File: config.mk
export PLATFORM = asap7
export DESIGN_NAME = logic_op_sequencer
export DESIGN_NICKNAME = d
export VERILOG_FILES = /design/src/rtl/logic_op_sequencer.sv
export SDC_FILE = /design/constraint.sdc
export NUM_CORES = 1
export LEC_CHECK = 0
export BUFFER_PORTS_ARGS = -buffer_cell BUFx2_ASAP7_75t_R
export CORE_ASPECT_RATIO = 1.1
export CORE_UTILIZATION = 55
export CORNER = BC
export DETAILED_ROUTE_END_ITERATION = 8
export PLACE_DENSITY_LB_ADDON = 0.25
export SYNTH_ARGS = -nofsm -noshare
export SYNTH_HDL_FRONTEND = slang
export SYNTH_SLANG_ARGS = --single-unit
File: constraint.sdc
# times in ps, capacitances in fF
create_clock -name clk -period 250 [get_ports clk]
set_clock_uncertainty 10 [all_clocks]
set_input_delay 25 -clock clk [delete_from_list [all_inputs] [get_ports clk]]
set_output_delay 25 -clock clk [all_outputs]
set_load 2 [all_outputs]
File: src/rtl/logic_op_sequencer.sv
// Logical/shift execution unit: bitwise ops finish in one registered cycle,
// shifts and rotates advance one bit position per cycle under a down-counter.
module logic_op_sequencer #(
  parameter int WIDTH = 16,
  parameter int CNT_W = 4
) (
  input  logic             clk,
  input  logic             rst,
  input  logic             start,
  input  logic [2:0]       op,
  input  logic [WIDTH-1:0] a,
  input  logic [WIDTH-1:0] b,
  output logic             busy,
  output logic             done,
  output logic [WIDTH-1:0] result,
  output logic             zero,
  output logic             neg
);

  typedef enum logic [1:0] {
    ST_IDLE  = 2'd0,
    ST_SHIFT = 2'd1,
    ST_DONE  = 2'd2
  } state_t;

  localparam logic [CNT_W-1:0] CNT_ONE = {{(CNT_W-1){1'b0}}, 1'b1};

  state_t           state_r;
  state_t           state_nxt_s;
  logic [WIDTH-1:0] work_r;
  logic [CNT_W-1:0] count_r;
  logic [1:0]       sh_op_r;
  logic [WIDTH-1:0] result_r;
  logic             zero_r;
  logic             neg_r;

  logic [CNT_W-1:0] amt_s;
  logic             multi_s;
  logic [WIDTH-1:0] imm_s;
  logic [WIDTH-1:0] step_s;

  // One bit of movement for the latched shift kind (op[1:0] of a 1xx op).
  function automatic logic [WIDTH-1:0] shift_one(input logic [1:0] kind,
                                                 input logic [WIDTH-1:0] v);
    logic [WIDTH-1:0] r;
    case (kind)
      2'b00:   r = {v[WIDTH-2:0], 1'b0};
      2'b01:   r = {1'b0, v[WIDTH-1:1]};
      2'b10:   r = {v[WIDTH-2:0], v[WIDTH-1]};
      2'b11:   r = {v[0], v[WIDTH-1:1]};
      default: r = v;
    endcase
    return r;
  endfunction

  // Single-cycle result; a zero-length shift simply passes a through.
  function automatic logic [WIDTH-1:0] single_cycle(input logic [2:0] o,
                                                    input logic [WIDTH-1:0] x,
                                                    input logic [WIDTH-1:0] y);
    logic [WIDTH-1:0] r;
    case (o)
      3'b000:  r = ~x;
      3'b001:  r = x & y;
      3'b010:  r = x | y;
      3'b011:  r = x ^ y;
      default: r = x;
    endcase
    return r;
  endfunction

  assign amt_s   = b[CNT_W-1:0];
  assign multi_s = op[2] && (amt_s != {CNT_W{1'b0}});
  assign imm_s   = single_cycle(op, a, b);
  assign step_s  = shift_one(sh_op_r, work_r);

  // State register.
  always_ff @(posedge clk) begin
    if (rst) begin
      state_r <= ST_IDLE;
    end else begin
      state_r <= state_nxt_s;
    end
  end

  // Next-state decode; start is only honoured outside SHIFT.
  always_comb begin
    state_nxt_s = ST_IDLE;
    case (state_r)
      ST_IDLE, ST_DONE: begin
        if (start) begin
          if (multi_s) begin
            state_nxt_s = ST_SHIFT;
          end else begin
            state_nxt_s = ST_DONE;
          end
        end else begin
          state_nxt_s = ST_IDLE;
        end
      end
      ST_SHIFT: begin
        if (count_r == CNT_ONE) begin
          state_nxt_s = ST_DONE;
        end else begin
          state_nxt_s = ST_SHIFT;
        end
      end
      default: state_nxt_s = ST_IDLE;
    endcase
  end

  // Status outputs decoded straight from the state register.
  always_comb begin
    busy = 1'b0;
    done = 1'b0;
    case (state_r)
      ST_SHIFT: busy = 1'b1;
      ST_DONE:  done = 1'b1;
      default: begin
        busy = 1'b0;
        done = 1'b0;
      end
    endcase
  end

  // Work register, counter and the held result/flags.
  always_ff @(posedge clk) begin
    if (rst) begin
      work_r   <= {WIDTH{1'b0}};
      count_r  <= {CNT_W{1'b0}};
      sh_op_r  <= 2'b00;
      result_r <= {WIDTH{1'b0}};
      zero_r   <= 1'b0;
      neg_r    <= 1'b0;
    end else begin
      case (state_r)
        ST_SHIFT: begin
          work_r  <= step_s;
          count_r <= count_r - CNT_ONE;
          if (count_r == CNT_ONE) begin
            result_r <= step_s;
            zero_r   <= (step_s == {WIDTH{1'b0}});
            neg_r    <= step_s[WIDTH-1];
          end
        end
        default: begin
          if (start) begin
            if (multi_s) begin
              work_r  <= a;
              count_r <= amt_s;
              sh_op_r <= op[1:0];
            end else begin
              result_r <= imm_s;
              zero_r   <= (imm_s == {WIDTH{1'b0}});
              neg_r    <= imm_s[WIDTH-1];
            end
          end
        end
      endcase
    end
  end

  assign result = result_r;
  assign zero   = zero_r;
  assign neg    = neg_r;

endmodule
=== Word level (Yosys, flattened, before mapping) ===
Cells that the tools add are included.

* Add/subtract/negate cells: 1
* Mux-type cells: 26
* Reduce and logical (&&, ||, !) cells: 13
* Eq/ne operators: 11
* Bitwise logic cells: 5

{| class="wikitable"
|+ Operators by type and width
! kind !! number
|-
| one-hot mux 16 bit (4 select lines) || 2
|-
| 2-to-1 mux 16 bit || 7
|-
| logical NOT 16 bit || 2
|-
| bitwise AND 16 bit || 1
|-
| NOT 16 bit || 1
|-
| bitwise OR 16 bit || 1
|-
| XOR 16 bit || 1
|-
| 2-to-1 mux 4 bit || 3
|-
| 2-to-1 mux 1 bit || 10
|-
| == test 2 bit (second input constant) || 3
|-
| == test 3 x 2 -> 1 bit (second input constant) || 2
|-
| 2-to-1 mux 2 bit || 3
|-
| AND reduction 3 bit || 2
|-
| == test 2 x 1 -> 1 bit (second input constant) || 2
|-
| == test 4 x 1 -> 1 bit (second input constant) || 1
|-
| logical NOT 2 bit || 2
|-
| one-hot mux 2 bit (2 select lines) || 1
|-
| nonzero test 2 bit || 2
|-
| nonzero test 4 bit || 1
|-
| subtractor 4 x 1 -> 4 bit (second input constant) || 1
|-
| == test 3 x 1 -> 1 bit (second input constant) || 1
|-
| logical NOT 3 bit || 1
|-
| != test 2 x 1 -> 1 bit (second input constant) || 1
|-
| != test 2 bit (second input constant) || 1
|-
| 4 further kinds || 4
|}

* Input bits: 38
* Word-level logic and storage cells: 63
* Flip-flop bits (word level): 42
* Output and inout bits: 20

=== Depth between registers and ports, before layout ===
Gate-level depths: netlist of run 1.

* Depth in word-level cells: 6
* Mapped depth: 10
* Gate-level depth less buffers: 8

=== Worst setup path after synthesis of run 1 ===
OpenSTA, ideal clock, no wires.

* Kind: register to register
* Start: reg state_r[0]
* End: reg zero_r, in the netlist zero
* Setup time: 15.2 ps
* Required time: 224.8 ps
* Setup slack: 21.9 ps
* Clock period less this slack: 228.1 ps
* Buffers on the path: 1
* Stages on the path, launching flop included: 10
* Data arrival time: 203.0 ps
* Cells stage by stage: DFFHQNx1 > INVx1 > NAND2x1 > INVx1 > BUFx2 > NAND2x1 > INVx1 > AND5x1 > AND5x1 > OA31x2

* Cells in the longest elaborated chain, start to end: 3
* Elaborated cells on any way between the ends: 6
* Classes of those cells: eq/ne: 3; mux: 1; reduce/logical: 2

{| class="wikitable"
|+ RTL lines
! what !! RTL line !! RTL
|-
| from (decl) || 28 || <nowiki>state_t state_r;</nowiki>
|-
| from (signal assigned) || 81 || <nowiki>state_r <= state_nxt_s;</nowiki>
|-
| == test 2 x 1 -> 1 bit * || 135 || <nowiki>case (state_r)</nowiki>
|-
| != test 2 bit (no source line) (tied with other cells) || n/a ||
|-
| AND reduction 3 bit (no source line) || n/a ||
|-
| to (signal assigned) || 141 || <nowiki>zero_r <= (step_s == {WIDTH{1'b0}});</nowiki>
|-
| to (signal assigned) || 153 || <nowiki>zero_r <= (imm_s == {WIDTH{1'b0}});</nowiki>
|-
| to (decl) || 34 || <nowiki>logic zero_r;</nowiki>
|}

Mark *: on every way between the ends. The rest lies on a longest branch, timed or not.
A chain may end at the register's enable or synchronous reset.

=== Worst setup path after layout of run 1 ===
* Start: reg state_r[0]
* End: reg result_r[9], in the netlist result[9]

* Cells in the longest elaborated chain, start to end: 3
* Elaborated cells on any way between the ends: 6
* Classes of those cells: eq/ne: 3; mux: 1; reduce/logical: 2

{| class="wikitable"
|+ RTL lines
! what !! RTL line !! RTL
|-
| == test 2 x 1 -> 1 bit * || 135 ||
|-
| != test 2 bit (no source line) (tied with other cells) || n/a ||
|-
| AND reduction 3 bit (no source line) || n/a ||
|-
| to (signal assigned) || 131 || <nowiki>result_r <= {WIDTH{1'b0}};</nowiki>
|-
| to (signal assigned) || 140 || <nowiki>result_r <= step_s;</nowiki>
|-
| to (signal assigned) || 152 || <nowiki>result_r <= imm_s;</nowiki>
|-
| to (decl) || 33 || <nowiki>logic [WIDTH-1:0] result_r;</nowiki>
|}

Marked as above.

==> results of run 1 <==
-- metal layers --
layer	track usage (%)	share of wire, %	up-vias
M2	22.5	38	2088
M1	-	-	1641
M3	18.9	47	270
M6	0	0	0
M5	2.83	3.6	0
M4	2.12	11	35
M7	0	0	-
-- worst min-delay path, stage by stage --
cell,delay [ps]
BUFx2,13
AO32x1,17
AND2x2,13
-- cell type report --
class | instances | area share [%]
Clock buffer | 7 | 1.03
Clock inverter | 1 | 0.135
Multi-Input combinational cell | 306 | 56.3
Timing Repair Buffer | 77 | 11.3
Inverter | 64 | 5.20
Tap cell | 70 | 3.79
Sequential cell | 41 | 22.2
-- cells in the mapped netlist, drive strengths merged --
library cell,count,area (sq um)
AND3,23,2.01
AO22,2,0.262
OA31,1,0.219
AND4,7,0.714
AO21,64,5.60
BUF,33,2.84
OA211,34,3.97
OA21,21,2.14
OR3,27,2.36
AOI21,3,0.350
OR4,11,1.12
DFFHQN,41,12.0
NOR2,13,1.14
XNOR2,1,0.160
AND2,37,3.24
NOR3,2,0.321
AO32,2,0.233
INV,64,2.80
AND5,4,0.467
AOI221,2,0.408
NAND2,36,3.15
AOI211,9,1.57
OAI21,4,0.467
AO221,3,0.437
-- placed cells by master, fill, tap and decap left out, types with 2 or more instances in the layout --
master / Yosys / routed
AND2x2: 37 / 37
AND3x1: 23 / 23
AND4x1: 7 / 7
AND5x1: 4 / 4
AO21x1: 64 / 64
AO221x1: 3 / 3
AO22x1: 2 / 2
AO32x1: 2 / 2
AOI211x1: 9 / 9
AOI21x1: 3 / 3
AOI221x1: 2 / 2
BUFx2: 23 / 63
BUFx3: 6 / 17
BUFx6f: 1 / 3
DFFHQNx1: 41 / 41
INVx1: 64 / 64
NAND2x1: 36 / 36
NOR2x1: 13 / 13
NOR3x1: 2 / 2
OA211x2: 34 / 34
OA21x2: 21 / 21
OAI21x1: 4 / 4
OR3x1: 27 / 27
OR4x1: 11 / 11
-- final timing paths --
check	endpoint	cells past startpoint	from	slack (ps)
worst min-delay path	state_r[1]	3	start	3
worst min register to register	result[2]	1	result[2]	31
worst max-delay path	result[9]	8	state_r[0]	18
worst max register to register	result[9]	8	state_r[0]	18
-- power breakdown --
| part | switching [mW] | internal (mW) |
|---|---|---|
| sequential | 0.0154 | 0.279 |
| combinational | 0.135 | 0.144 |
| clock | 0.0834 | 0.0440 |
-- flip-flops by register name, summed over array words and instances, names as in the netlist --
name / cells
count_r: 4
neg: 1
result: 15
sh_op_r: 2
state_r: 2
work_r: 16
zero: 1
-- cell families after synthesis --
family	count (synthesis)
AOI/OAI and AO/OA	145
buffers and inverters	97
and+or+nand+nor	160
xor gates and xnor gates	1
DFF	41
==> flow_metrics.env, run 1 <==
export IMPL_syn_avg_cell_area_sq_um=0.108
export IMPL_numPlacedInstances=558
export IMPL_start_util_pct=57.3
export IMPL_grt_max_degree=34
export IMPL_netlist_area_sq_um=47.9
export IMPL_worstSetupPathType="reg2reg"
export IMPL_num_nets_final=533
export IMPL_wl_per_cell_microns=1.76
export IMPL_drt_iter0_drc=104
export IMPL_slowest_delay_ps=46
export IMPL_synthDistinctLibCells=28
export IMPL_row_count=35
export IMPL_worst_hold_path_type="in2reg"
export IMPL_ys_seq_area_share_pct=24.9
export IMPL_fp_coreArea_sq_um=83.7
export IMPL_grt_pass1_wl_mm=1.64
export IMPL_cp_start_kind="register"
export IMPL_grt_pass1_vias=3702
export IMPL_cp_slowest_cell="DFFHQNx1"
export IMPL_tns_ps=0
export IMPL_path_cells="INVx1, NAND2x1, INVx1, NAND2x1, OAI21x1, BUFx3, NAND2x1, OA211x2"
export IMPL_synthXorXnorAreaFrac_pct=0.335
export IMPL_design_area_sq_um=53.8
export IMPL_clockRootBuffer="BUFx2"
export IMPL_status="completed"
export IMPL_synthSimpleGateAreaFrac_pct=30.3
export IMPL_place_area_sq_um=53.2
export IMPL_finalHoldViolCount=0
export IMPL_numCtsBuffers=5
export IMPL_die_w_microns=10.9
export IMPL_ctsResizeCount=0
export IMPL_ant_nets=0
export IMPL_powerDensity_mw_per_mm2=13000
export IMPL_route_detailed_drc=0
export IMPL_m4WireLength_microns=114
export IMPL_wirelength_m2_microns=376
export IMPL_antenna_cells=0
export IMPL_synth_compound_area_share_pct=32.7
export IMPL_m3_length_microns=467
export IMPL_ctsHoldBuffers=0
export IMPL_track_usage_pct=9.56
export IMPL_cap_violations=0
export IMPL_syn_nets=482
export IMPL_synth_comb_area_leader="compound AO/OA/AOI/OAI gates"
export IMPL_crit_required_ps=272
export IMPL_portBuffers=57
export IMPL_drive_gt1_share_pct=36.1
export IMPL_cts_num_sinks=41
export IMPL_die_h_microns=11.8
export IMPL_cp_buffers_inverters=3
export IMPL_clk_latency_ps=41
export IMPL_synth_seq_cells=41
export IMPL_fillers=513
export IMPL_path_clk_slew_ps=29
export IMPL_p_leak_nw=33.5
export IMPL_multiInputGateArea_sq_um=30.3
export IMPL_finish_utilization_pct=64.3
export IMPL_synth_fa_ha_area_share_pct=0
export IMPL_setup_viol=0
export IMPL_max_freq_mhz=4320
export IMPL_cts_tree="built"
export IMPL_seq_area_sq_um=12.0
export IMPL_netlist_instances=444
export IMPL_htreeDepth=2
export IMPL_maxSlewViolCount=0
export IMPL_worstMarginPinSlew_ps=71.1
export IMPL_vias=4034
export IMPL_slew_headroom_pct=77.8
export IMPL_fin_crit_ps=232
export IMPL_pre_cts_slack_ps=15.0
export IMPL_crit_arrival_ps=254
export IMPL_dieArea_sq_um=129
export IMPL_timing_hold_ws_ps=2.84
export IMPL_ir_drop_mv=4.09
export IMPL_post_route_period_util_pct=92.6
export IMPL_routed_wl_microns=994
export IMPL_grt_overflow=0
export IMPL_ios=58
export IMPL_cts_buffer_depth=2
export IMPL_yosysWarnings=1
export IMPL_post_cts_setup_buffer_count=0
export IMPL_finalWorstSetupSlack_ps=18.5
export IMPL_via_per_inst=7.13
export IMPL_place_gp_congestion=0.586
export IMPL_area_growth_syn_to_layout_pct=12.3
export IMPL_fin_cells=566
export IMPL_hpwlAfterDp_microns=775
export IMPL_endpoint_kind="register"
export IMPL_crit_top_cell="NAND2x1"
export IMPL_crit_fanout=12
export IMPL_cpLargestDelayFamily="buffers and inverters"
export IMPL_dr_pass1_iters=4
export IMPL_rsz0062_at_grt="no"
export IMPL_power_mw=0.701
No activity file was read; power rests on OpenSTA's default activity.
==> run 2, diff against run 1 <==
Settings changed: RECOVER_POWER set to 100.
==> run 2 against run 1 <==
  * Sequential power is essentially flat
  * Worst hold slack is essentially flat
  * Highest routed layer unchanged
  * Via count grew 0.12%
  * Register-to-register slack lost 6 ps
  * Die area is the same
  * Critical endpoint is now result[11]
  * Clock power is essentially flat
  * Final cell count is the same
  * Total power is essentially flat
  * Combinational power is essentially flat
  * Global-route usage is the same
  * Wire length is the same
==> flow_metrics.env, run 2 (synthesis gave the netlist of run 1 again) <==
export IMPL_layout_common_cells="BUFx2 (65), INVx1 (64), AO21x1 (64)"
export IMPL_cpLargestDelayFamily="buffers and inverters"
export IMPL_clkPwrFrac_pct=18.2
export IMPL_worst_hold_path_type="in2reg"
export IMPL_die_h_microns=11.8
export IMPL_cp_slowest_cell="DFFHQNx1"
export IMPL_hpwlAfterDp_microns=775
export IMPL_grt_max_degree=34
export IMPL_routed_wl_microns=994
export IMPL_endpoint_kind="register"
export IMPL_max_freq_mhz=4210
export IMPL_portBuffers=57
export IMPL_crit_fanout=23
export IMPL_worstMarginPinSlew_ps=94.6
export IMPL_vias=4039
export IMPL_cap_violations=0
export IMPL_rsz0062_at_grt="no"
export IMPL_cp_depth=8
export IMPL_largest_reg_flops=16
export IMPL_path_clk_slew_ps=29
export IMPL_grt_overflow=0
export IMPL_status="completed"
export IMPL_crit_arrival_ps=260
export IMPL_start_util_pct=57.3
export IMPL_numCtsBuffers=5
export IMPL_area_growth_syn_to_layout_pct=12.3
export IMPL_htreeDepth=2
export IMPL_path_cells="INVx1, NAND2x1, INVx1, BUFx2, AND2x2, AO21x1, NAND2x1, OA211x2"
export IMPL_maxSlewViolCount=0
export IMPL_final_common_cell="BUFx2"
export IMPL_ir_drop_mv=4.19
export IMPL_numPlacedInstances=558
export IMPL_cp_buffers_inverters=3
export IMPL_place_gp_congestion=0.586
export IMPL_cts_num_sinks=41
export IMPL_post_route_period_util_pct=94.9
export IMPL_finalHoldViolCount=0
export IMPL_die_w_microns=10.9
export IMPL_tns_ps=0
export IMPL_track_usage_pct=9.56
export IMPL_drt_iter0_drc=104
export IMPL_clk_latency_ps=41
export IMPL_ios=58
export IMPL_slowest_delay_ps=46
export IMPL_p_leak_nw=33.4
export IMPL_dr_pass1_iters=4
export IMPL_wirelength_m2_microns=376
export IMPL_m4WireLength_microns=114
export IMPL_holdPathStages=3
export IMPL_swShare_pct=33.4
export IMPL_rr_worst_depth=8
export IMPL_cts_buffer_depth=2
export IMPL_fin_cells=566
export IMPL_crit_required_ps=272
export IMPL_p_comb_share_pct=39.8
export IMPL_ctsHoldBuffers=0
export IMPL_num_nets_final=533
export IMPL_slew_headroom_pct=70.4
export IMPL_antenna_cells=0
export IMPL_wl_per_cell_microns=1.76
export IMPL_worstSetupPathType="reg2reg"
export IMPL_ctsResizeCount=0
export IMPL_fp_coreArea_sq_um=83.7
export IMPL_cp_start_kind="register"
export IMPL_min_from="start"
export IMPL_max_flop_register="work_r"
export IMPL_post_cts_setup_buffer_count=0
export IMPL_grt_pass1_wl_mm=1.64
export IMPL_power_internal_mw=0.467
export IMPL_grt_pass1_vias=3702
export IMPL_dieArea_sq_um=129
export IMPL_via_per_inst=7.14
export IMPL_ff2ff_setup_slack_ps=13
export IMPL_setup_viol=0
export IMPL_ant_nets=0
export IMPL_hold_end="state_r[1]"
export IMPL_clockRootBuffer="BUFx2"
export IMPL_m3_length_microns=467
export IMPL_timing_hold_ws_ps=2.80
export IMPL_route_detailed_drc=0
export IMPL_power_switching_mw=0.234
export IMPL_cts_tree="built"
export IMPL_drive_gt1_share_pct=36.1
export IMPL_power_share_sequential_pct=42.0
export IMPL_r2r_end="result[11]"
export IMPL_r2r_start="state_r[0]"
export IMPL_powerDensity_mw_per_mm2=13000
export IMPL_fin_crit_ps=237
export IMPL_row_count=35
run 2: power groups by stage:
stage / registers (mW) / logic (mW) / clock network (mW)
global route: 0.296 / 0.291 / 0.135
floorplan: 0.302 / 0.227 / 0
detailed placement: 0.304 / 0.278 / 0
finish: 0.294 / 0.279 / 0.127
global placement: 0.304 / 0.276 / 0
CTS: 0.294 / 0.279 / 0.128
run 2: worst max path at each step:
stage,startpoint,endpoint,slack [ps]
finish,state_r[0],result[11],13
global placement,op[0],zero,17
CTS,state_r[0],result[11],21
global route,state_r[0],result[11],6
floorplan,state_r[0],zero,22
detailed placement,op[0],zero,15
run 2: worst min-delay path: stages:
cell and delay [ps]:
BUFx2 13, AO32x1 17, AND2x2 13
run 2: cell type report:
type | count | area (sq um)
flip-flops and latches | 41 | 12.0
repair buffers | 77 | 6.05
inverters | 64 | 2.80
fillers | 515 | 29.9
multi-input cells | 306 | 30.3
clock inverters | 1 | 0.0729
clock buffers | 7 | 0.554
well taps | 70 | 2.04
run 2: layer usage:
layer  share of wire, %  track usage, %
M2                   38            22.5
M3                   47            18.9
M4                   11            2.12
M5                  3.6            2.83
M6                    0               0
M7                    0               0
run 2: metrics by stage:
stage / utilization [%] / setup slack, ps / area (sq um) / total power, mW
2_1_floorplan: - / 21.9 / 47.9 / 0.529
3_3_place_gp: 63.6 / 16.9 / 53.2 / 0.579
6_report: 64.3 / 12.7 / 53.8 / 0.701
4_1_cts: 64.3 / 20.6 / 53.8 / 0.701
3_5_place_dp: 63.6 / 15.0 / 53.2 / 0.582
5_1_grt: 64.3 / 5.89 / 53.8 / 0.722
